Note: the PDK is modified. The flow below ran on IHP SG13G2 with a modified .lib file, in which the cells' delays, pin capacitances and power were randomly rescaled. The results are therefore not those of the original IHP SG13G2. The other PDK files (.lef, .gds, wire RC) are unchanged.

`src/rtl/spi_adc_scanner.sv`:
```
// Round-robin SPI scanner for MCP3208-style ADCs (SPI mode 0).
// Handshake: o_valid holds the latest word until a clock with i_ready=1; a new load overwrites an unconsumed word and pulses o_overrun.
module spi_adc_scanner #(
    parameter int CLK_DIV       = 4,
    parameter int RES_BITS      = 12,
    parameter int NUM_CH        = 8,
    parameter int SGL           = 1,
    parameter int SAMPLE_PERIOD = 2500,
    parameter int CSH_CYCLES    = 64
) (
    input  logic                clk,
    input  logic                reset,
    input  logic                en,
    input  logic                miso,
    output logic                mosi,
    output logic                sck,
    output logic                cs_n,
    output logic [RES_BITS-1:0] o_data,
    output logic [2:0]          o_ch,
    output logic                o_valid,
    input  logic                i_ready,
    output logic                o_overrun,
    output logic [2:0]          dbg_state
);

    typedef enum logic [2:0] {
        ST_IDLE  = 3'd0,
        ST_WAIT  = 3'd1,
        ST_SETUP = 3'd2,
        ST_SHIFT = 3'd3,
        ST_HOLD  = 3'd4
    } state_t;

    localparam int DIV_W = $clog2(CLK_DIV);
    localparam int PER_W = (SAMPLE_PERIOD > 1) ? $clog2(SAMPLE_PERIOD) : 1;
    localparam int CSH_W = $clog2(CSH_CYCLES + 1) + 1;

    localparam logic [DIV_W-1:0] DIV_LAST  = DIV_W'(CLK_DIV - 1);
    localparam logic [PER_W-1:0] PER_LAST  = PER_W'(SAMPLE_PERIOD - 1);
    localparam logic [CSH_W-1:0] CSH_FULL  = CSH_W'(CSH_CYCLES);
    localparam logic [CSH_W-1:0] CSH_HOLD  = CSH_W'((CSH_CYCLES > 0) ? CSH_CYCLES - 1 : 0);
    localparam logic [4:0]       LAST_EDGE = 5'(7 + RES_BITS);
    localparam logic [2:0]       CH_LAST   = 3'(NUM_CH - 1);
    localparam logic             SGL_BIT   = (SGL != 0);

    state_t              state_q, state_d;
    logic [DIV_W-1:0]    div_q, div_d;
    logic [4:0]          edge_q, edge_d;
    logic [PER_W-1:0]    per_q, per_d;
    logic [CSH_W-1:0]    csh_q, csh_d;
    logic                pend_q, pend_d;
    logic [2:0]          ch_q, ch_d;
    logic [RES_BITS-1:0] sr_q, sr_d;
    logic                cs_n_d, sck_d, mosi_d;
    logic [RES_BITS-1:0] o_data_d;
    logic [2:0]          o_ch_d;
    logic                o_valid_d, o_overrun_d;
    logic                go, load, tick;

    assign dbg_state = state_q;

    always_ff @(posedge clk or posedge reset) begin
        if (reset) begin
            state_q   <= ST_IDLE;
            div_q     <= '0;
            edge_q    <= '0;
            per_q     <= '0;
            csh_q     <= CSH_FULL;
            pend_q    <= 1'b0;
            ch_q      <= '0;
            sr_q      <= '0;
            cs_n      <= 1'b1;
            sck       <= 1'b0;
            mosi      <= 1'b0;
            o_data    <= '0;
            o_ch      <= '0;
            o_valid   <= 1'b0;
            o_overrun <= 1'b0;
        end else begin
            state_q   <= state_d;
            div_q     <= div_d;
            edge_q    <= edge_d;
            per_q     <= per_d;
            csh_q     <= csh_d;
            pend_q    <= pend_d;
            ch_q      <= ch_d;
            sr_q      <= sr_d;
            cs_n      <= cs_n_d;
            sck       <= sck_d;
            mosi      <= mosi_d;
            o_data    <= o_data_d;
            o_ch      <= o_ch_d;
            o_valid   <= o_valid_d;
            o_overrun <= o_overrun_d;
        end
    end

    always_comb begin
        state_d     = state_q;
        div_d       = div_q;
        edge_d      = edge_q;
        sr_d        = sr_q;
        ch_d        = ch_q;
        cs_n_d      = cs_n;
        sck_d       = sck;
        mosi_d      = mosi;
        o_data_d    = o_data;
        o_ch_d      = o_ch;
        o_valid_d   = o_valid;
        o_overrun_d = 1'b0;
        go          = 1'b0;
        load        = 1'b0;
        tick        = (state_q != ST_IDLE) && (per_q == '0);
        per_d       = (state_q == ST_IDLE || per_q == PER_LAST) ? '0 : per_q + PER_W'(1);

        case (state_q)
            ST_IDLE: begin
                if (en) state_d = ST_WAIT;
            end
            // A period tick missed while busy is remembered so overlong frames run back to back.
            ST_WAIT: begin
                if ((tick || pend_q) && csh_q >= CSH_FULL) begin
                    go      = 1'b1;
                    state_d = ST_SETUP;
                    cs_n_d  = 1'b0;
                    mosi_d  = 1'b1;
                    div_d   = '0;
                end
            end
            ST_SETUP: begin
                if (div_q == DIV_LAST) begin
                    div_d   = '0;
                    state_d = ST_SHIFT;
                    sck_d   = 1'b1;
                    edge_d  = 5'd1;
                end else begin
                    div_d = div_q + DIV_W'(1);
                end
            end
            ST_SHIFT: begin
                if (div_q != DIV_LAST) begin
                    div_d = div_q + DIV_W'(1);
                end else begin
                    div_d = '0;
                    if (sck) begin
                        sck_d = 1'b0;
                        case (edge_q)
                            5'd1:    mosi_d = SGL_BIT;
                            5'd2:    mosi_d = ch_q[2];
                            5'd3:    mosi_d = ch_q[1];
                            5'd4:    mosi_d = ch_q[0];
                            default: mosi_d = 1'b0;
                        endcase
                    end else if (edge_q == LAST_EDGE) begin
                        load    = 1'b1;
                        cs_n_d  = 1'b1;
                        state_d = ST_HOLD;
                        ch_d    = (ch_q >= CH_LAST) ? 3'd0 : ch_q + 3'd1;
                    end else begin
                        sck_d  = 1'b1;
                        edge_d = edge_q + 5'd1;
                        // Rising edges 1..7 carry command, sample and null bits; data starts at edge 8.
                        if (edge_q >= 5'd7) sr_d = {sr_q[RES_BITS-2:0], miso};
                    end
                end
            end
            ST_HOLD: begin
                if (csh_q >= CSH_HOLD) state_d = ST_WAIT;
            end
            default: state_d = ST_IDLE;
        endcase

        if (!en && state_q != ST_IDLE) begin
            state_d = ST_IDLE;
            cs_n_d  = 1'b1;
            sck_d   = 1'b0;
            mosi_d  = 1'b0;
            ch_d    = '0;
            div_d   = '0;
            edge_d  = '0;
            per_d   = '0;
            go      = 1'b0;
            load    = 1'b0;
        end

        pend_d = (state_d != ST_IDLE) && !go && (pend_q || tick);
        // Counts clocks since cs_n last rose; the WAIT->SETUP edge is exactly CSH_CYCLES later.
        csh_d  = (!cs_n && cs_n_d) ? CSH_W'(1) :
                 (csh_q >= CSH_FULL) ? csh_q : csh_q + CSH_W'(1);

        if (load) begin
            o_data_d    = sr_q;
            o_ch_d      = ch_q;
            o_valid_d   = 1'b1;
            o_overrun_d = o_valid && !i_ready;
        end else if (o_valid && i_ready) begin
            o_valid_d = 1'b0;
        end
    end

endmodule

```
`config.mk`:
```
export PLATFORM = ihp-sg13g2
export DESIGN_NAME = spi_adc_scanner
export DESIGN_NICKNAME = d
export VERILOG_FILES = /design/src/rtl/spi_adc_scanner.sv
export SDC_FILE = /design/constraint.sdc
export NUM_CORES = 1
export LEC_CHECK = 0
export ABC_CLOCK_PERIOD_IN_PS = 1850
export BUFFER_PORTS_ARGS = -buffer_cell sg13g2_buf_2
export CAP_MARGIN = 10
export CORE_MARGIN = 24
export CORE_UTILIZATION = 54
export CTS_BUF_LIST = sg13g2_buf_2 sg13g2_buf_4 sg13g2_buf_8
export CTS_CLUSTER_DIAMETER = 100
export CTS_CLUSTER_SIZE = 5
export DETAILED_ROUTE_END_ITERATION = 12
export GPL_TIMING_DRIVEN = 0
export LIB_FILES = /design/modified/sg13g2_stdcell_typ_1p20V_25C.lib
export PLACE_DENSITY = 0.79
export SKIP_LAST_GASP = 1
export SYNTH_ARGS = -nofsm -noshare
export SYNTH_HDL_FRONTEND = slang
export SYNTH_SLANG_ARGS = --single-unit
export TNS_END_PERCENT = 20
```
`constraint.sdc`:
```
create_clock -name clk -period 1.85 [get_ports clk]
set_input_delay 0.555 -clock clk [delete_from_list [all_inputs] [get_ports clk]]
set_output_delay 0.555 -clock clk [all_outputs]
set_load 0.05 [all_outputs]
```
`ihp-sg13g2_excerpts/config.mk`:
```
# Some lines of ihp-sg13g2/config.mk
# A value set with ?= is a default, which the design's own settings replace.
export DONT_USE_CELLS += \
sg13g2_lgcp_1 \
sg13g2_sighold \
sg13g2_slgcp_1 \
sg13g2_dfrbp_2
export MIN_ROUTING_LAYER    ?= Metal2
export MAX_ROUTING_LAYER    ?= Metal5
```
`ihp-sg13g2_excerpts/tech.lef`:
```
# Some lines of ihp-sg13g2/lef/sg13g2_tech.lef
LAYER Metal2
  TYPE ROUTING ;
  DIRECTION VERTICAL ;
  PITCH 0.48 ;
  WIDTH 0.20 ;
END Metal2
LAYER Metal3
  TYPE ROUTING ;
  DIRECTION HORIZONTAL ;
  PITCH 0.42 ;
  WIDTH 0.20 ;
END Metal3
LAYER Metal4
  TYPE ROUTING ;
  DIRECTION VERTICAL ;
  PITCH 0.48 ;
  WIDTH 0.20 ;
END Metal4
LAYER Metal5
  TYPE ROUTING ;
  DIRECTION HORIZONTAL ;
  PITCH 0.42 ;
  WIDTH 0.20 ;
END Metal5
# Some lines of ihp-sg13g2/lef/sg13g2_stdcell.lef
SITE CoreSite
  CLASS CORE ;
  SIZE 0.48 BY 3.78 ;
END CoreSite
```
`ihp-sg13g2_excerpts/setRC.tcl`:
```
# Some lines of ihp-sg13g2/setRC.tcl
# kohm/um and pF/um, for estimates until the routed wires are extracted.
set_layer_rc -layer Metal2 -resistance 2.53519E-03 -capacitance 1.69121E-04
set_layer_rc -layer Metal3 -resistance 1.54329E-03 -capacitance 1.82832E-04
set_layer_rc -layer Metal4 -resistance 6.31424E-04 -capacitance 1.66454E-04
set_layer_rc -layer Metal5 -resistance 6.84051E-04 -capacitance 8.57431E-05
set_wire_rc -signal -resistance 2.07259E-03 -capacitance 1.73072E-04
set_wire_rc -clock -resistance 2.48603E-03 -capacitance 1.44812E-04
```
`ihp-sg13g2_excerpts/modified/cells.lib`:
```
/* modified .lib (not the original values) */
/* Excerpt of the modified library that the flow read. It holds, for a selection of cell families,
   the type with the most total area after synthesis (run 1). It also covers part of the worst setup
   path after synthesis (run 1). Delay tables are given for some arcs of that path, cut to the rows
   and columns near its slews and loads. Where several tables fit an arc's edges, the slowest sets
   its delay; tables that set no delay on this path are left out. The other tables are samples, cut
   to their first index points. Everything else is left out. */
/* /design/modified/sg13g2_stdcell_typ_1p20V_25C.lib (modified) */
library (sg13g2_stdcell_typ_1p20V_25C) {
  delay_model : table_lookup;
  capacitive_load_unit (1,pf);
  leakage_power_unit : "1pW";
  time_unit : "1ns";
  voltage_unit : "1V";
  nom_voltage : 1.2;
  power_lut_template (POWER_7x7ds1) {
    variable_1 : input_transition_time;
    variable_2 : total_output_net_capacitance;
  }
  lu_table_template (TIMING_DELAY_7x7ds1) {
    variable_1 : input_net_transition;
    variable_2 : total_output_net_capacitance;
  }
  power_lut_template (passive_POWER_7x1ds1) {
    variable_1 : input_transition_time;
  }
  cell (sg13g2_a21oi_1) {
    area : 9.072;
    cell_leakage_power : 88.1473;
    pin (Y) {
      direction : "output";
      function : "!((A1*A2)+B1)";
      timing () {
        related_pin : "A1";
        timing_sense : negative_unate;
        timing_type : combinational;
        cell_rise (TIMING_DELAY_7x7ds1) {
          index_1 ("0.0186, 0.0966");
          index_2 ("0.001, 0.0234, 0.039");
          values ( \
            "0.0614524, 0.234101, 0.352044", \
            "0.0951686, 0.276622, 0.395121" \
          );
        }
      }
    }
    pin (A1) {
      direction : "input";
      capacitance : 0.00220016;
    }
    pin (A2) {
      direction : "input";
      capacitance : 0.00222613;
    }
    pin (B1) {
      direction : "input";
      capacitance : 0.00210115;
    }
  }
  cell (sg13g2_and2_1) {
    area : 9.072;
    cell_leakage_power : 115.592;
    pin (X) {
      direction : "output";
      function : "(A*B)";
      timing () {
        related_pin : "B";
        timing_sense : positive_unate;
        timing_type : combinational;
        cell_rise (TIMING_DELAY_7x7ds1) {
          index_1 ("0.0186, 0.0966, 0.174, 0.3294");
          index_2 ("0.001, 0.0234, 0.039");
          values ( \
            "0.0829113, 0.163457, 0.214457", \
            "0.119085, 0.200554, 0.25162", \
            "0.143746, 0.226617, 0.27775", \
            "0.179319, 0.265143, 0.316184" \
          );
        }
      }
    }
    pin (A) {
      direction : "input";
      capacitance : 0.00165266;
    }
    pin (B) {
      direction : "input";
      capacitance : 0.00164848;
    }
  }
  cell (sg13g2_buf_8) {
    area : 23.5872;
    cell_leakage_power : 554.152;
    pin (X) {
      direction : "output";
      function : "A";
      timing () {
        related_pin : "A";
        timing_sense : positive_unate;
        timing_type : combinational;
        cell_rise (TIMING_DELAY_7x7ds1) {
          index_1 ("0.0186, 0.0966");
          index_2 ("0.001, 0.1872");
          values ( \
            "0.0854817, 0.196928", \
            "0.143328, 0.256573" \
          );
        }
      }
    }
    pin (A) {
      direction : "input";
      capacitance : 0.00805183;
    }
  }
  cell (sg13g2_dfrbpq_1) {
    area : 48.9888;
    cell_leakage_power : 352.256;
    pin (Q) {
      direction : "output";
      function : "IQ";
      timing () {
        related_pin : "CLK";
        timing_sense : non_unate;
        timing_type : rising_edge;
        cell_rise (TIMING_DELAY_7x7ds1) {
          index_1 ("0.0186, 0.0966");
          index_2 ("0.0648, 0.108, 0.18");
          values ( \
            "0.511848, 0.693552, 0.996301", \
            "0.569462, 0.751286, 1.05423" \
          );
        }
      }
    }
    pin (CLK) {
      direction : "input";
      capacitance : 0.00216035;
      internal_power () {
        rise_power (passive_POWER_7x1ds1) {
          index_1 ("0.0186, 0.0966, 0.174");
          values ( \
            "0.0107154, 0.0103407, 0.0103663" \
          );
        }
      }
    }
    pin (D) {
      direction : "input";
      capacitance : 0.0011073;
    }
    pin (RESET_B) {
      direction : "input";
      capacitance : 0.00396759;
    }
    ff (IQ,IQN) {
      clear : "RESET_B'";
      clocked_on : "CLK";
      next_state : "D";
    }
  }
  cell (sg13g2_inv_1) {
    area : 5.4432;
    cell_leakage_power : 42.2121;
    pin (Y) {
      direction : "output";
      function : "!(A)";
      timing () {
        related_pin : "A";
        timing_sense : negative_unate;
        timing_type : combinational;
        cell_rise (TIMING_DELAY_7x7ds1) {
          index_1 ("0.0186, 0.0966, 0.174");
          index_2 ("0.001, 0.0234");
          values ( \
            "0.0217986, 0.0899907", \
            "0.0422234, 0.135022", \
            "0.0524269, 0.170692" \
          );
        }
      }
    }
    pin (A) {
      direction : "input";
      capacitance : 0.00183517;
    }
  }
  cell (sg13g2_mux2_1) {
    area : 18.144;
    cell_leakage_power : 219.242;
    pin (X) {
      direction : "output";
      function : "(!S*A0)+(S*A1)";
      timing () {
        related_pin : "S";
        timing_sense : negative_unate;
        timing_type : combinational;
        when : "(A0 * !A1)";
        cell_fall (TIMING_DELAY_7x7ds1) {
          index_1 ("0.0186, 0.0966");
          index_2 ("0.001, 0.0234");
          values ( \
            "0.185733, 0.274277", \
            "0.230469, 0.318916" \
          );
        }
      }
      internal_power () {
        related_pin : "S";
        rise_power (POWER_7x7ds1) {
          index_1 ("0.0186, 0.0966, 0.174");
          index_2 ("0.001, 0.0234");
          values ( \
            "0.00862293, 0.0089845", \
            "0.00853616, 0.00887939", \
            "0.00850652, 0.00878249" \
          );
        }
      }
    }
    pin (A0) {
      direction : "input";
      capacitance : 0.00197419;
    }
    pin (A1) {
      direction : "input";
      capacitance : 0.00204807;
    }
    pin (S) {
      direction : "input";
      capacitance : 0.00358572;
    }
  }
  cell (sg13g2_nand2_1) {
    area : 7.2576;
    cell_leakage_power : 44.6851;
    pin (Y) {
      direction : "output";
      function : "!(A*B)";
    }
    pin (A) {
      direction : "input";
      capacitance : 0.00245304;
    }
    pin (B) {
      direction : "input";
      capacitance : 0.0025314;
    }
  }
  cell (sg13g2_nand3_1) {
    area : 9.072;
    pin (Y) {
      direction : "output";
      function : "!(A*B*C)";
      timing () {
        related_pin : "C";
        timing_sense : negative_unate;
        timing_type : combinational;
        cell_fall (TIMING_DELAY_7x7ds1) {
          index_1 ("0.0186, 0.0966");
          index_2 ("0.001, 0.0234, 0.039");
          values ( \
            "0.0548651, 0.184812, 0.274025", \
            "0.0795772, 0.214812, 0.304503" \
          );
        }
      }
    }
    pin (A) {
      direction : "input";
      capacitance : 0.0024478;
    }
    pin (B) {
      direction : "input";
      capacitance : 0.00255807;
    }
    pin (C) {
      direction : "input";
      capacitance : 0.00253229;
    }
  }
  cell (sg13g2_nor2_1) {
    area : 7.2576;
    cell_leakage_power : 39.8033;
    pin (Y) {
      direction : "output";
      function : "!(A+B)";
      internal_power () {
        related_pin : "B";
        rise_power (POWER_7x7ds1) {
          index_1 ("0.0186, 0.0966, 0.174");
          index_2 ("0.001, 0.0234");
          values ( \
            "0.00203968, 0.00242118", \
            "0.00196351, 0.00218989", \
            "0.00210421, 0.0021697" \
          );
        }
      }
    }
    pin (A) {
      direction : "input";
      capacitance : 0.00249336;
    }
    pin (B) {
      direction : "input";
      capacitance : 0.00239363;
    }
  }
  cell (sg13g2_nor2b_2) {
    area : 12.7008;
    pin (Y) {
      direction : "output";
      function : "!(A+!B_N)";
      timing () {
        related_pin : "B_N";
        timing_sense : positive_unate;
        timing_type : combinational;
        cell_rise (TIMING_DELAY_7x7ds1) {
          index_1 ("0.174, 0.3294, 0.6408");
          index_2 ("0.001, 0.0468");
          values ( \
            "0.12481, 0.244786", \
            "0.157428, 0.278811", \
            "0.202561, 0.327905" \
          );
        }
      }
    }
    pin (A) {
      direction : "input";
      capacitance : 0.00465075;
    }
    pin (B_N) {
      direction : "input";
      capacitance : 0.00219799;
    }
  }
  cell (sg13g2_o21ai_1) {
    area : 9.072;
    cell_leakage_power : 60.7872;
    pin (Y) {
      direction : "output";
      function : "!((A1+A2)*B1)";
      timing () {
        related_pin : "A1";
        timing_sense : negative_unate;
        timing_type : combinational;
        cell_rise (TIMING_DELAY_7x7ds1) {
          index_1 ("0.0186, 0.0966, 0.174");
          index_2 ("0.001, 0.0234");
          values ( \
            "0.0675099, 0.225863", \
            "0.0963018, 0.258592", \
            "0.115023, 0.286603" \
          );
        }
      }
    }
    pin (A1) {
      direction : "input";
      capacitance : 0.00306811;
    }
    pin (A2) {
      direction : "input";
      capacitance : 0.00303995;
    }
    pin (B1) {
      direction : "input";
      capacitance : 0.00292076;
    }
  }
  cell (sg13g2_or2_1) {
    area : 9.072;
    cell_leakage_power : 55.1496;
    pin (X) {
      direction : "output";
      function : "(A+B)";
      timing () {
        related_pin : "A";
        timing_sense : positive_unate;
        timing_type : combinational;
        cell_rise (TIMING_DELAY_7x7ds1) {
          index_1 ("0.0186, 0.0966");
          index_2 ("0.001, 0.0234");
          values ( \
            "0.047348, 0.102766", \
            "0.0785655, 0.134424" \
          );
        }
      }
    }
    pin (A) {
      direction : "input";
      capacitance : 0.0021725;
    }
    pin (B) {
      direction : "input";
      capacitance : 0.00202147;
    }
  }
  cell (sg13g2_xor2_1) {
    area : 14.5152;
    cell_leakage_power : 86.864;
    pin (X) {
      direction : "output";
      function : "(A^B)";
      timing () {
        related_pin : "A";
        timing_sense : non_unate;
        timing_type : combinational;
        cell_rise (TIMING_DELAY_7x7ds1) {
          index_1 ("0.0186, 0.0966, 0.174");
          index_2 ("0.001, 0.0234");
          values ( \
            "0.062837, 0.204014", \
            "0.0934534, 0.239431", \
            "0.11219, 0.269244" \
          );
        }
      }
    }
    pin (A) {
      direction : "input";
      capacitance : 0.00384933;
    }
    pin (B) {
      direction : "input";
      capacitance : 0.00344086;
    }
  }
}
```
# results with the modified .lib
* After elaboration in Yosys (flattened, before gate mapping)
Cells that the tools add are included.
** Operators by class
- Add/sub/neg operators :: 5
- Multiply operators :: 0
- Div/mod/pow operators :: 0
- Order comparisons :: 4
- Equality and inequality tests :: 21
- Shift-type cells :: 0
- Multiplexer cells :: 59
- Bitwise logic cells :: 3
- Reductions and logical operators :: 30
** Operators by type and width (count)
- 3-bit two-way mux :: 14
- 1-bit two-way mux :: 25
- 5-bit two-way mux :: 5
- 12-bit two-way mux :: 2
- 3-bit inequality test (second input constant) :: 6
- 8-bit two-way mux :: 2
- 3-bit one-hot mux with 5 select lines :: 1
- 12-bit by 1-bit adder with 12-bit output (second input constant) :: 1
- 12-bit equality test (second input constant) :: 1
- 12-bit zero test :: 1
- 3-bit nonzero test :: 4
- 5-bit by 2-bit equality test with 1-bit output (second input constant) :: 2
- 5-bit one-hot mux with 2 select lines :: 1
- 5-bit AND reduction :: 2
- 8-bit by 1-bit adder with 8-bit output (second input constant) :: 1
- 8-bit by 6-bit >= comparator with 1-bit output (second input constant) :: 1
- 8-bit by 7-bit >= comparator with 1-bit output (second input constant) :: 1
- 1-bit logical AND :: 8
- 2-bit two-way mux :: 4
- 4-bit AND reduction :: 2
- 3-bit by 2-bit equality test with 1-bit output (second input constant) :: 2
- 2-bit by 1-bit inequality test with 1-bit output (second input constant) :: 3
- 1-bit one-hot mux with 2 select lines :: 3
- 2-bit one-hot mux with 3 select lines :: 1
- other kinds (21) :: 29
** Storage, ports and cells
- Register bits after elaboration :: 66
- Bits in latches :: 0
- Memory bits (writable) :: 0
- Memory bits (read-only) :: 0
- Input port bits :: 5
- Logic and storage cells :: 137
- Memories kept :: 0

* Logic depth before layout (Yosys ltp)
Gate-level depths: netlist (run 1).
- Depth after elaboration :: 10
- Gate-level depth with buffers :: 7
- Mapped depth without buffers :: 5

* Least setup slack after synthesis (run 1)
OpenSTA, ideal clock, no wires.
- Path type :: register to register
- Start point :: register state_q[1] (netlist: dbg_state[1])
- End point :: register sr_q[1]
- Library setup time :: 0.190 ns
- Arrival :: 1.559 ns
- Data required time :: 1.660 ns
- Path slack :: 0.100 ns
- Stages on the path, launching flop included :: 8
- Path buffers :: 2
- Clock period less this slack :: 1.750 ns
- Cell sequence :: dfrbpq_1 > nor2b_2 > and2_1 > buf_8 > nand3_1 > nor2_2 > buf_8 > mux2_1
** Between the ends
- Cells in the longest elaborated chain, start to end :: 2
** RTL lines
- start, declared :: RTL line 46 : state_t state_q, state_d;
- start signal, assigned :: RTL line 80 : state_q <= state_d;
- 3-bit by 2-bit equality test with 1-bit output :: RTL line 116 : case (state_q)
- 5-bit AND reduction (no line)
- end signal, assigned :: RTL line 87 : sr_q <= sr_d;
- end, declared :: RTL line 53 : logic [RES_BITS-1:0] sr_q, sr_d;
No other way between the ends.
A chain may end at the register's enable or synchronous reset.

* Worst setup path in the final report (run 1)
- Start point :: register state_q[2] (netlist: dbg_state[2])
- End point :: output dbg_state[2]
** RTL lines
- end, declared :: RTL line 23 : output logic [2:0] dbg_state
No word-level cell between the ends.

* Cells and area after synthesis (run 1), for the excerpt's cell types
** Cells by type
- dfrbpq_1 :: count 66, area 3233.3 um2
- mux2_1 :: count 19, area 344.7 um2
- nor2_1 :: count 36, area 261.3 um2
- xor2_1 :: count 13, area 188.7 um2
- nand2_1 :: count 20, area 145.2 um2
- o21ai_1 :: count 16, area 145.2 um2
- nand3_1 :: count 11, area 99.8 um2
- a21oi_1 :: count 10, area 90.7 um2
- buf_8 :: count 3, area 70.8 um2
- and2_1 :: count 6, area 54.4 um2
- inv_1 :: count 9, area 49.0 um2
- or2_1 :: count 2, area 18.1 um2
- nor2b_2 :: count 1, area 12.7 um2
- other types (21) :: count 79, area 988.8 um2
- total :: count 291, area 5702.6 um2

* Slew, load and delay along the worst setup path after synthesis (run 1)
OpenSTA, ideal clock, no wires.
** Start of the path
- Path type :: register to register
- Clock arrival at the launching flip-flop :: 0.0000 ns
** Arcs
- dfrbpq_1 :: pins CLK->Q, edges rise->rise, input transition 0.0000 ns, output load 0.0698 pF, cell delay 0.5193 ns, output arrival 0.5193 ns
- nor2b_2 :: pins B_N->Y, edges rise->rise, input transition 0.4396 ns, output load 0.0209 pF, cell delay 0.2267 ns, output arrival 0.7460 ns
- and2_1 :: pins B->X, edges rise->rise, input transition 0.1317 ns, output load 0.0082 pF, cell delay 0.1566 ns, output arrival 0.9026 ns
- buf_8 :: pins A->X, edges rise->rise, input transition 0.0662 ns, output load 0.0256 pF, cell delay 0.1356 ns, output arrival 1.0383 ns
- nand3_1 :: pins C->Y, edges rise->fall, input transition 0.0434 ns, output load 0.0045 pF, cell delay 0.0831 ns, output arrival 1.1214 ns
- nor2_2 :: pins B->Y, edges fall->rise, input transition 0.0690 ns, output load 0.0154 pF, cell delay 0.0826 ns, output arrival 1.2040 ns
- buf_8 :: pins A->X, edges rise->rise, input transition 0.0769 ns, output load 0.0362 pF, cell delay 0.1500 ns, output arrival 1.3540 ns
- mux2_1 :: pins S->X, edges rise->fall, input transition 0.0518 ns, output load 0.0011 pF, cell delay 0.2052 ns, output arrival 1.5592 ns
** At the end point
- Arrival :: 1.5592 ns
- Data required time :: 1.6596 ns
- Path slack :: 0.1004 ns

# results with the modified .lib
==> results_dict.tcl, run 1 <==
set metrics [dict create \
    multi_input_area_sq_um 2273 \
    ys_warn_count 1 \
    ant_nets 0 \
    synth_fp_nets 296 \
    nets 373 \
    syn_area_sq_um 5703 \
    wl_um 9462 \
    io_buffers 27 \
    drt_iter0_drc 211 \
    grt_pass1_vias 2412 \
    yosys-top-cells-area "dfrbpq_1 (57%), mux2_1 (6.0%), nor2_1 (4.6%)" \
    yosysTopAreaCell "dfrbpq_1" \
    avgSynthCellArea_sq_um 19.60 \
    path_class "flip-flop to output port" \
    dp_hpwl_um 6692 \
    antenna_found_initial 0 \
    critPathCapture "dbg_state[2]" \
    cts_buffer_depth 2 \
    relSlewSlack_pct 87.64 \
    leakagePower_nw 138.6 \
    htree_levels 4 \
    synth_cell_types 34 \
    fmax_mhz 540.5 \
    setup_tns_ns -0.0002391 \
    failed_checks "max-fanout violations, negative setup slack" \
    num_rows 26 \
    critical_path_arrival_ns 1.30 \
    grt_overflow_total 0 \
    n_antenna_cell 0 \
    crit_start "dbg_state[2]$_DFF_PP0_" \
    slew_viol_final 0 \
    worstSetupEndpointType "output port" \
    die_y_um 150.8 \
    cts_hold_buf 0 \
    r2r-start "dbg_state[1]$_DFF_PP0_" \
    fillerInstances 437 \
    ys_seq_area_share_pct 56.70 \
    cts_tree "built" \
    grt_start_max_net_pins 17 \
    layout-area-overhead-vs-synth_pct 19.09 \
    fin_ws_ns -0.0002391 \
    wire_per_inst_um 24.90 \
    worstMarginPinSlew_ns 0.3098 \
    synth_seq_cells 66 \
    track_usage_pct 5.963 \
    final_layout_size_suffix_gt1_share_pct 23.95 \
    synth_flop_cell "dfrbpq_1" \
    drv_fanout 1 \
    worstPathMaxFanout 8 \
    hp-class "input pin to flip-flop" \
    grt_pass1_wl_um 15030 \
    vias 2426 \
    viasPerCell 6.384 \
    power_mw 3.826 \
    seq_area_sq_um 3235 \
    layout_min_cycle_time_ns 1.850 \
    core_sq_um 10100 \
    r2r_slack_ns 0.01 \
    max_cap_violations 0 \
    start_util_pct 56.49 \
    synth_top_cell_area_share_pct 56.70 \
    cts_made_buffers 17 \
    synth_cells 291 \
    rr_worst_depth 10 \
    rr_endpoint "o_data[0]$_DFFE_PP0P_" \
    final_util_pct 67.27 \
    cts.sinks 66 \
    period_share_pct 100.0 \
    die_w_um 150.8 \
    root_buffer "buf_4" \
    dr.pass1.iters 4 \
    whs_ns 0.2674 \
    gp_congestion 0.4697 \
    fin_skew_ns 0.003364 \
    setup_viol 1 \
    path_clk_slew_ns 0.05 \
    vdd_drop_max_mv 5.038 \
    ios 28 \
    report.final.hold_viol_count 0 \
    drc_errors 0 \
    rsz0062_at_grt "true" \
    fp.dieArea_sq_um 22730 \
    start_kind "flip-flop" \
    taps 0 \
    clk-insertion-delay-late_ns 0.52 \
    required_ns 1.29 \
    status "complete, but fails checks" \
    powerDensity_nw_per_um2 563.3 \
]
==> cell type report <==
cell class              count  share of cell area (%)
flip-flops and latches     66                   47.64
inverters                   9                  0.7481
clock buffers              31                   7.641
plain buffers              10                   2.164
repair buffers             59                   8.336
multi-input cells         205                   33.48
==> layer usage <==
metal / wire length [um] / GRT usage [%]
Metal2: 4898 / 15.36
Metal4: 458 / 0.2059
Metal3: 4105 / 9.049
Metal5: 0 / 0
==> timing repair <==
item / 4_1_cts / 5_1_grt
setup buffers: 4 / 6
pin swaps: 3 / 3
setup endpoints to repair: 43 / 36
cloned: 0 / 0
endpoints found under the hold margin: 0 / 0
resized for setup: 15 / 6
==> synth_stat cells, types with 2 or more instances <==
| cell type | n |
|---|---|
| nand4_1 | 8 |
| or2_1 | 2 |
| nand2b_1 | 8 |
| xor2_1 | 13 |
| a21oi_1 | 10 |
| and2_1 | 6 |
| buf_2 | 2 |
| nor4_1 | 10 |
| nand3_1 | 11 |
| dfrbpq_1 | 66 |
| xnor2_1 | 6 |
| o21ai_1 | 16 |
| buf_8 | 3 |
| a22oi_1 | 2 |
| mux2_2 | 8 |
| mux2_1 | 19 |
| nand2_1 | 20 |
| nor2_1 | 36 |
| nor2b_1 | 3 |
| a21o_1 | 7 |
| nor2_2 | 2 |
| buf_1 | 5 |
| and3_1 | 3 |
| nor3_1 | 6 |
| inv_1 | 9 |
| and4_1 | 2 |
==> worst min-delay path by stage <==
stage / startpoint / depth (start not counted) / end / slack (ns)
global placement: cs_n$_DFF_PP1_ / 2 / cs_n$_DFF_PP1_ / 0.38
floorplan: cs_n$_DFF_PP1_ / 2 / cs_n$_DFF_PP1_ / 0.36
global route: i_ready / 3 / o_overrun$_DFF_PP0_ / 0.22
finish: i_ready / 3 / o_overrun$_DFF_PP0_ / 0.27
detailed placement: cs_n$_DFF_PP1_ / 2 / cs_n$_DFF_PP1_ / 0.38
CTS: i_ready / 3 / o_overrun$_DFF_PP0_ / 0.24
==> cells in the final DEF, fill, tap and decap left out, drive strengths merged <==
| master | count |
|---|---|
| buf | 100 |
| dfrbpq | 66 |
| nor2 | 38 |
| mux2 | 27 |
| nand2 | 20 |
| o21ai | 16 |
| xor2 | 13 |
| nand3 | 11 |
| nor4 | 11 |
| a21oi | 10 |
| nand2b | 9 |
| inv | 9 |
| nand4 | 8 |
| a21o | 7 |
| and2 | 6 |
| xnor2 | 6 |
| nor3 | 6 |
| nor2b | 4 |
| and3 | 3 |
| a22oi | 2 |
| or2 | 2 |
| and4 | 2 |
| nand3b | 1 |
| or4 | 1 |
| or3 | 1 |
| a221oi | 1 |
==> metrics by stage <==
stage / instances / area, sq um / setup WS, ns
CTS: 375 / 6735 / -0.02918
global route: 380 / 6791 / -0.09841
finish: 380 / 6791 / -0.0002391
global placement: 318 / 5949 / 0.06349
floorplan: 291 / 5704 / 0.1004
detailed placement: 340 / 6109 / -0.8105
==> power breakdown <==
| part | switching [mW] | total [mW] | internal [mW] |
|---|---|---|---|
| Combinational | 0.320 | 0.567 | 0.247 |
| Sequential | 0.0657 | 2.12 | 2.05 |
| Clock | 0.366 | 1.14 | 0.774 |
==> state kept, by name, indices dropped and copies added (netlist names) <==
register / cells
ch_q: 3
cs_n: 1
csh_q: 8
dbg_state: 3
div_q: 2
edge_q: 5
mosi: 1
o_ch: 3
o_data: 12
o_overrun: 1
o_valid: 1
pend_q: 1
per_q: 12
sck: 1
sr_q: 12
==> critical path: stages (launching register included) <==
cell and delay (ns):
dfrbpq_1 0.29, buf_2 0.20, buf_2 0.28
==> logic make-up (layout without fill, tap and decap cells) <==
| family | after synthesis | in the layout | synth area share, % |
|---|---|---|---|
| buffers and inverters | 20 | 109 | 3.850 |
| AND/OR/NAND/NOR | 123 | 123 | 19.44 |
| flip-flops | 66 | 66 | 56.70 |
| multiplexers | 27 | 27 | 8.845 |
| AO/OA/AOI/OAI | 36 | 36 | 6.330 |
| XOR/XNOR | 19 | 19 | 4.836 |
Power figures use the tool's default switching activity.
==> run 2: changes to the inputs <==
Settings changed: ABC_CLOCK_PERIOD_IN_PS 1850 to 2000, CORE_UTILIZATION 54 to 60, PLACE_DENSITY 0.79 to 0.83.
Clock period 1.85 ns to 2 ns, I/O delays scaled along.
# results with the modified .lib
==> run 2 against run 1 <==
Against the previous run:
- the run ends with max-fanout violations unresolved
- critical path depth increased by 8
- register-to-register slack improved by 0.02 ns
- power decreased by 7.8%
- critical path type is now flip-flop to flip-flop
- largest cell class unchanged
- critical endpoint is now sr_q[10]$_DFFE_PP0P_
- die area decreased by 6.9%
- largest power group unchanged
- final cell count decreased by 0.53%
- global-route usage increased by 0.44 points
- cell area decreased by 0.37%
==> results_dict.tcl, run 2 (synthesis gave the netlist of run 1 again) <==
set metrics [dict create \
    status "complete, but fails checks" \
    failed_checks "max-fanout violations" \
    fin_skew_ns 0.004023 \
    final_layout_size_suffix_gt1_share_pct 22.75 \
    design_area_sq_um 6766 \
    final_cell_mix "dfrbpq_1 (65), buf_2 (43), nor2_1 (36)" \
    worstPathMaxFanout 8 \
    core_sq_um 9208 \
    cts_tree "built" \
    cts.sinks 66 \
    clk-insertion-delay-late_ns 0.53 \
    p_int_mw 2.838 \
    critical_path_buf_inv_count 5 \
    grt_overflow_total 0 \
    track_usage_pct 6.402 \
    ios 28 \
    viasPerCell 6.296 \
    hp-start "i_ready" \
    dp_hpwl_um 6965 \
    relSlewSlack_pct 87.11 \
    layout_min_cycle_time_ns 1.966 \
    final_util_pct 73.48 \
    worstHoldPathCells 3 \
    die_w_um 145.5 \
    path_clk_slew_ns 0.06 \
    dr.pass1.iters 4 \
    setup_tns_ns 0 \
    rr_worst_depth 10 \
    hold_end "o_overrun$_DFF_PP0_" \
    start_util_pct 61.93 \
    layout-area-overhead-vs-synth_pct 18.64 \
    taps 0 \
    max_stage_delay_ns 0.32 \
    io_buffers 27 \
    cts_made_buffers 17 \
    r2r-start "dbg_state[1]$_DFF_PP0_" \
    p_clk_share_pct 30.0 \
    grt_use_metal2_pct 17.27 \
    max_cap_violations 0 \
    vias 2380 \
    use_metal3_pct 9.287 \
    p_sw_share_pct 19.54 \
    start_kind "flip-flop" \
    pwr-share-seq_pct 55.6 \
    setup_viol 0 \
    fmax_mhz 508.7 \
    report.final.hold_viol_count 0 \
    gp_congestion 0.5076 \
    grt_pass1_vias 2339 \
    htree_levels 4 \
    fp.dieArea_sq_um 21170 \
    whs_ns 0.2990 \
    powerDensity_nw_per_um2 521.3 \
    cts_buffer_depth 2 \
    wl_um 9698 \
    worstMarginPinSlew_ns 0.3232 \
    p_sw_mw 0.6891 \
    root_buffer "buf_4" \
    rr_endpoint "sr_q[10]$_DFFE_PP0P_" \
    drv_fanout 1 \
    cp_common_cell "buf_8" \
    layout_commonest_cell "dfrbpq_1" \
    r2r_slack_ns 0.03 \
    rsz0062_at_grt "true" \
    grtUsagemetal4_pct 0 \
    slew_viol_final 0 \
    grt_start_max_net_pins 17 \
    worstPathCellList "buf_8, nor2b_2, buf_8, and2_1, buf_8, buf_4, nand3_1, nor2_2, buf_1, mux2_1" \
    busiest_layer "Metal2" \
    path_class "flip-flop to flip-flop" \
    largestRegisters "o_data: 12 flops, per_q: 12 flops, sr_q: 12 flops" \
    required_ns 2.35 \
    placed_area_sq_um 6115 \
    wire_per_inst_um 25.66 \
    hp-class "input pin to flip-flop" \
    drc_errors 0 \
    antenna_found_initial 0 \
    crit_slowest_cell "dfrbpq_2" \
    n_antenna_cell 0 \
    vdd_drop_max_mv 5.430 \
    num_rows 25 \
    critical_path_arrival_ns 2.32 \
    fin_ws_ns 0.03430 \
    cpLargestDelayFamily "buffers and inverters" \
    worstSetupEndpointType "flip-flop" \
    place_inst 341 \
    fillerInstances 369 \
    p_comb_share_pct 14.4 \
    drt_iter0_drc 185 \
    leakagePower_nw 114.0 \
    power_mw 3.527 \
    fin_cells 378 \
    grt_pass1_wl_um 15270 \
    nets 371 \
    die_y_um 145.5 \
    ant_nets 0 \
    place_ws_ns -0.7438 \
    period_share_pct 98.29 \
]
==> run 2: worst register-to-register path: stages, from the launching register on <==
cell and delay, ns:
dfrbpq_2 0.32, buf_8 0.14, nor2b_2 0.12, buf_8 0.15, and2_1 0.12, buf_8 0.12
buf_4 0.16, nand3_1 0.10, nor2_2 0.11, buf_1 0.19, mux2_1 0.25
==> run 2: final cells by class <==
cell class                      instances  area, sq um  area share, %
Buffer                                 10        147.0          2.172
Clock buffer                           31        518.9          7.670
Inverter                                9        48.99         0.7241
Multi-Input combinational cell        205         2257          33.36
Sequential cell                        66         3235          47.81
Timing Repair Buffer                   57        558.8          8.260
==> run 2: metal layers <==
layer   wire length [um]  vias up
Metal5                 0        -
Metal4               427        0
Metal3              3865       80
Metal2              5405     1073
Metal1                 -     1227
==> run 2: repair_timing <==
action | CTS | global route
endpoints found under the setup margin | 31 | 14
pin swaps | 2 | 2
gates cloned | 0 | 0
hold buffers | 0 | 0
gates resized for setup | 15 | 4
setup buffers | 1 | 6
==> run 2: worst max-delay path by stage <==
| stage | slack (ns) | cells past startpoint | endpoint | start |
|---|---|---|---|---|
| 2_1_floorplan | 0.04 | 1 | ch_q[0]$_DFFE_PP0P_ | reset |
| 3_3_place_gp | -0.44 | 2 | mosi$_DFFE_PP0P_ | reset |
| 3_5_place_dp | -0.74 | 10 | o_data[0]$_DFFE_PP0P_ | dbg_state[1]$_DFF_PP0_ |
| 4_1_cts | -0.008 | 10 | o_data[11]$_DFFE_PP0P_ | dbg_state[1]$_DFF_PP0_ |
| 5_1_grt | -0.08 | 10 | sr_q[10]$_DFFE_PP0P_ | dbg_state[1]$_DFF_PP0_ |
| 6_report | 0.03 | 10 | sr_q[10]$_DFFE_PP0P_ | dbg_state[1]$_DFF_PP0_ |
==> run 2: power groups by stage <==
stage | logic [mW] | registers [mW] | clock network [mW]
2_1_floorplan | 0.309 | 2.01 | 0
3_3_place_gp | 0.435 | 1.99 | 0
3_5_place_dp | 0.478 | 1.99 | 0
4_1_cts | 0.502 | 1.96 | 1.07
5_1_grt | 0.563 | 1.97 | 1.14
6_report | 0.508 | 1.96 | 1.06
==> run 3: changes to the inputs <==
Settings changed: CELL_PAD_IN_SITES_DETAIL_PLACEMENT from default to 0, CELL_PAD_IN_SITES_GLOBAL_PLACEMENT from default to 1, CORE_UTILIZATION 60 to 50, PLACE_DENSITY 0.83 to default, PLACE_DENSITY_LB_ADDON from default to 0.2.
# results with the modified .lib
==> run 3 against run 2 <==
Against the previous run:
- combinational power about the same
- global-route usage down 0.87 points
- setup slack gained 0.054 ns
- cell area decreased by 0.56%
- count of clock-buffer cells in the layout is the same
- sequential cell count unchanged
- die area rose by 13%
- clock power barely moved
- the run still ends with max-fanout violations unresolved
- via count fell by 4.5%
- non-clock buffer count decreased by 3
- hold slack better by 0.0012 ns
==> results_dict.tcl, run 3 (synthesis gave the netlist of run 1 again) <==
set metrics [dict create \
    status "complete, but fails checks" \
    failed_checks "max-fanout violations" \
    hp-class "input pin to flip-flop" \
    crit_slowest_cell "dfrbpq_2" \
    wl_metal4_um 185 \
    largestRegisters "o_data: 12 flops, per_q: 12 flops, sr_q: 12 flops" \
    viasPerCell 6.061 \
    wirelength_metal2_um 4878 \
    vdd_drop_max_mv 5.536 \
    nets 368 \
    powerDensity_nw_per_um2 522.4 \
    final_cell_mix "dfrbpq_1 (65), buf_2 (44), nor2_1 (36)" \
    rsz0062_at_grt "true" \
    fin_skew_ns 0.003131 \
    gp_congestion 0.4801 \
    grt_pass1_wl_um 14870 \
    grt_start_max_net_pins 17 \
    ant_nets 0 \
    required_ns 2.34 \
    relSlewSlack_pct 87.42 \
    vias 2273 \
    cts_tree "built" \
    fmax_mhz 523.0 \
    die_w_um 154.8 \
    drc_errors 0 \
    grt_overflow_total 0 \
    worstMarginPinSlew_ns 0.3155 \
    worstPathMaxFanout 8 \
    n_antenna_cell 0 \
    cts_hold_buf 0 \
    dr.pass1.iters 4 \
    fin_ws_ns 0.08800 \
    core_sq_um 10880 \
    drv_fanout 1 \
    path_clk_slew_ns 0.06 \
    fillerInstances 532 \
    max_stage_delay_ns 0.31 \
    drt_iter0_drc 111 \
    num_rows 27 \
    report.final.hold_viol_count 0 \
    period_share_pct 95.60 \
    dp_hpwl_um 6559 \
    track_usage_pct 5.528 \
    setup_tns_ns 0 \
    cts_buffer_depth 2 \
    top_layer_used "Metal4" \
    placed_area_sq_um 6107 \
    start_kind "flip-flop" \
    antenna_found_initial 0 \
    wl_um 8988 \
    taps 0 \
    grt_pass1_vias 2406 \
    ios 28 \
    critical_path_arrival_ns 2.26 \
    clk-insertion-delay-late_ns 0.53 \
    setup_viol 0 \
    die_y_um 154.8 \
    place_ws_ns -0.6535 \
    wl_metal3_um 3924 \
    io_buffers 27 \
    leakagePower_nw 158.6 \
    root_buffer "buf_4" \
    fp.dieArea_sq_um 23960 \
    htree_levels 4 \
    start_util_pct 52.44 \
    cp_common_cell "buf_8" \
    max_cap_violations 0 \
    cts_made_buffers 17 \
    worstPathCellList "buf_8, nor2b_2, buf_8, and2_1, buf_8, buf_4, nand3_1, nor2_2, buf_8, mux2_1" \
    whs_ns 0.3001 \
    cts.sinks 66 \
    final_layout_size_suffix_gt1_share_pct 23.20 \
    path_class "flip-flop to flip-flop" \
    layout_min_cycle_time_ns 1.912 \
    layout-area-overhead-vs-synth_pct 17.98 \
    design_area_sq_um 6728 \
    layout_commonest_cell "dfrbpq_1" \
    wire_per_inst_um 23.97 \
    slew_viol_final 0 \
    worstSetupEndpointType "flip-flop" \
]
==> run 3: cell count changes in the layout (fill, tap and decap cells not counted) <==
cell / change
buf_1: -4
buf_4: +2
buf_8: -2
buf_2: +1
==> run 3: critical path: cells and delay by family (launching register included) <==
| kind | cells | cell delay, ns |
|---|---|---|
| DFF | 1 | 0.31 |
| muxes | 1 | 0.23 |
| buffers and inverters | 5 | 0.73 |
| and+or+nand+nor | 4 | 0.45 |
==> run 3: where the power goes <==
| group | switching (mW) | internal (mW) |
|---|---|---|
| clock | 0.336 | 0.717 |
| sequential | 0.0582 | 1.90 |
| combinational | 0.283 | 0.222 |
| total | 0.677 | 2.84 |
==> run 3: path summary, 6_finish.rpt <==
kind / startpoint / endpoint / slack, ns / cells after the start
worst max-delay path: dbg_state[1]$_DFF_PP0_ / sr_q[0]$_DFFE_PP0P_ / 0.09 / 10
worst min-delay path: i_ready / o_overrun$_DFF_PP0_ / 0.30 / 3
worst max register to register: dbg_state[1]$_DFF_PP0_ / sr_q[0]$_DFFE_PP0P_ / 0.09 / 10
worst min register to register: cs_n$_DFF_PP1_ / cs_n$_DFF_PP1_ / 0.40 / 2
max in group asynchronous: reset / csh_q[5]$_DFFE_PP0P_ / 0.67 / 5
min in group asynchronous: reset / per_q[1]$_DFF_PP0_ / 0.57 / 3
==> run 3: cell type report <==
| type | instances | area [sq um] | share of cell area [%] |
|---|---|---|---|
| Multi-Input combinational cell | 205 | 2257 | 33.55 |
| Sequential cell | 66 | 3235 | 48.09 |
| Inverter | 9 | 48.99 | 0.7282 |
| Timing Repair Buffer | 54 | 520.7 | 7.740 |
| Clock buffer | 31 | 518.9 | 7.713 |
| Buffer | 10 | 147.0 | 2.184 |
==> run 3: per-layer routing <==
metal,track usage (%),vias up
Metal1,-,1224
Metal5,0,-
Metal3,8.458,37
Metal4,0.01902,0
Metal2,14.30,1012
==> run 3: through the flow <==
step	total power, mW	cells	utilization, %
floorplan	2.323	291	-
global placement	2.440	318	54.69
detailed placement	2.467	340	56.16
CTS	3.535	373	61.70
global route	3.671	375	61.86
finish	3.515	375	61.86
==> run 3: timing repair <==
item / CTS / global route
setup buffers: 2 / 3
resized for setup: 14 / 4
pin swaps: 2 / 1
endpoints found under the setup margin: 29 / 17
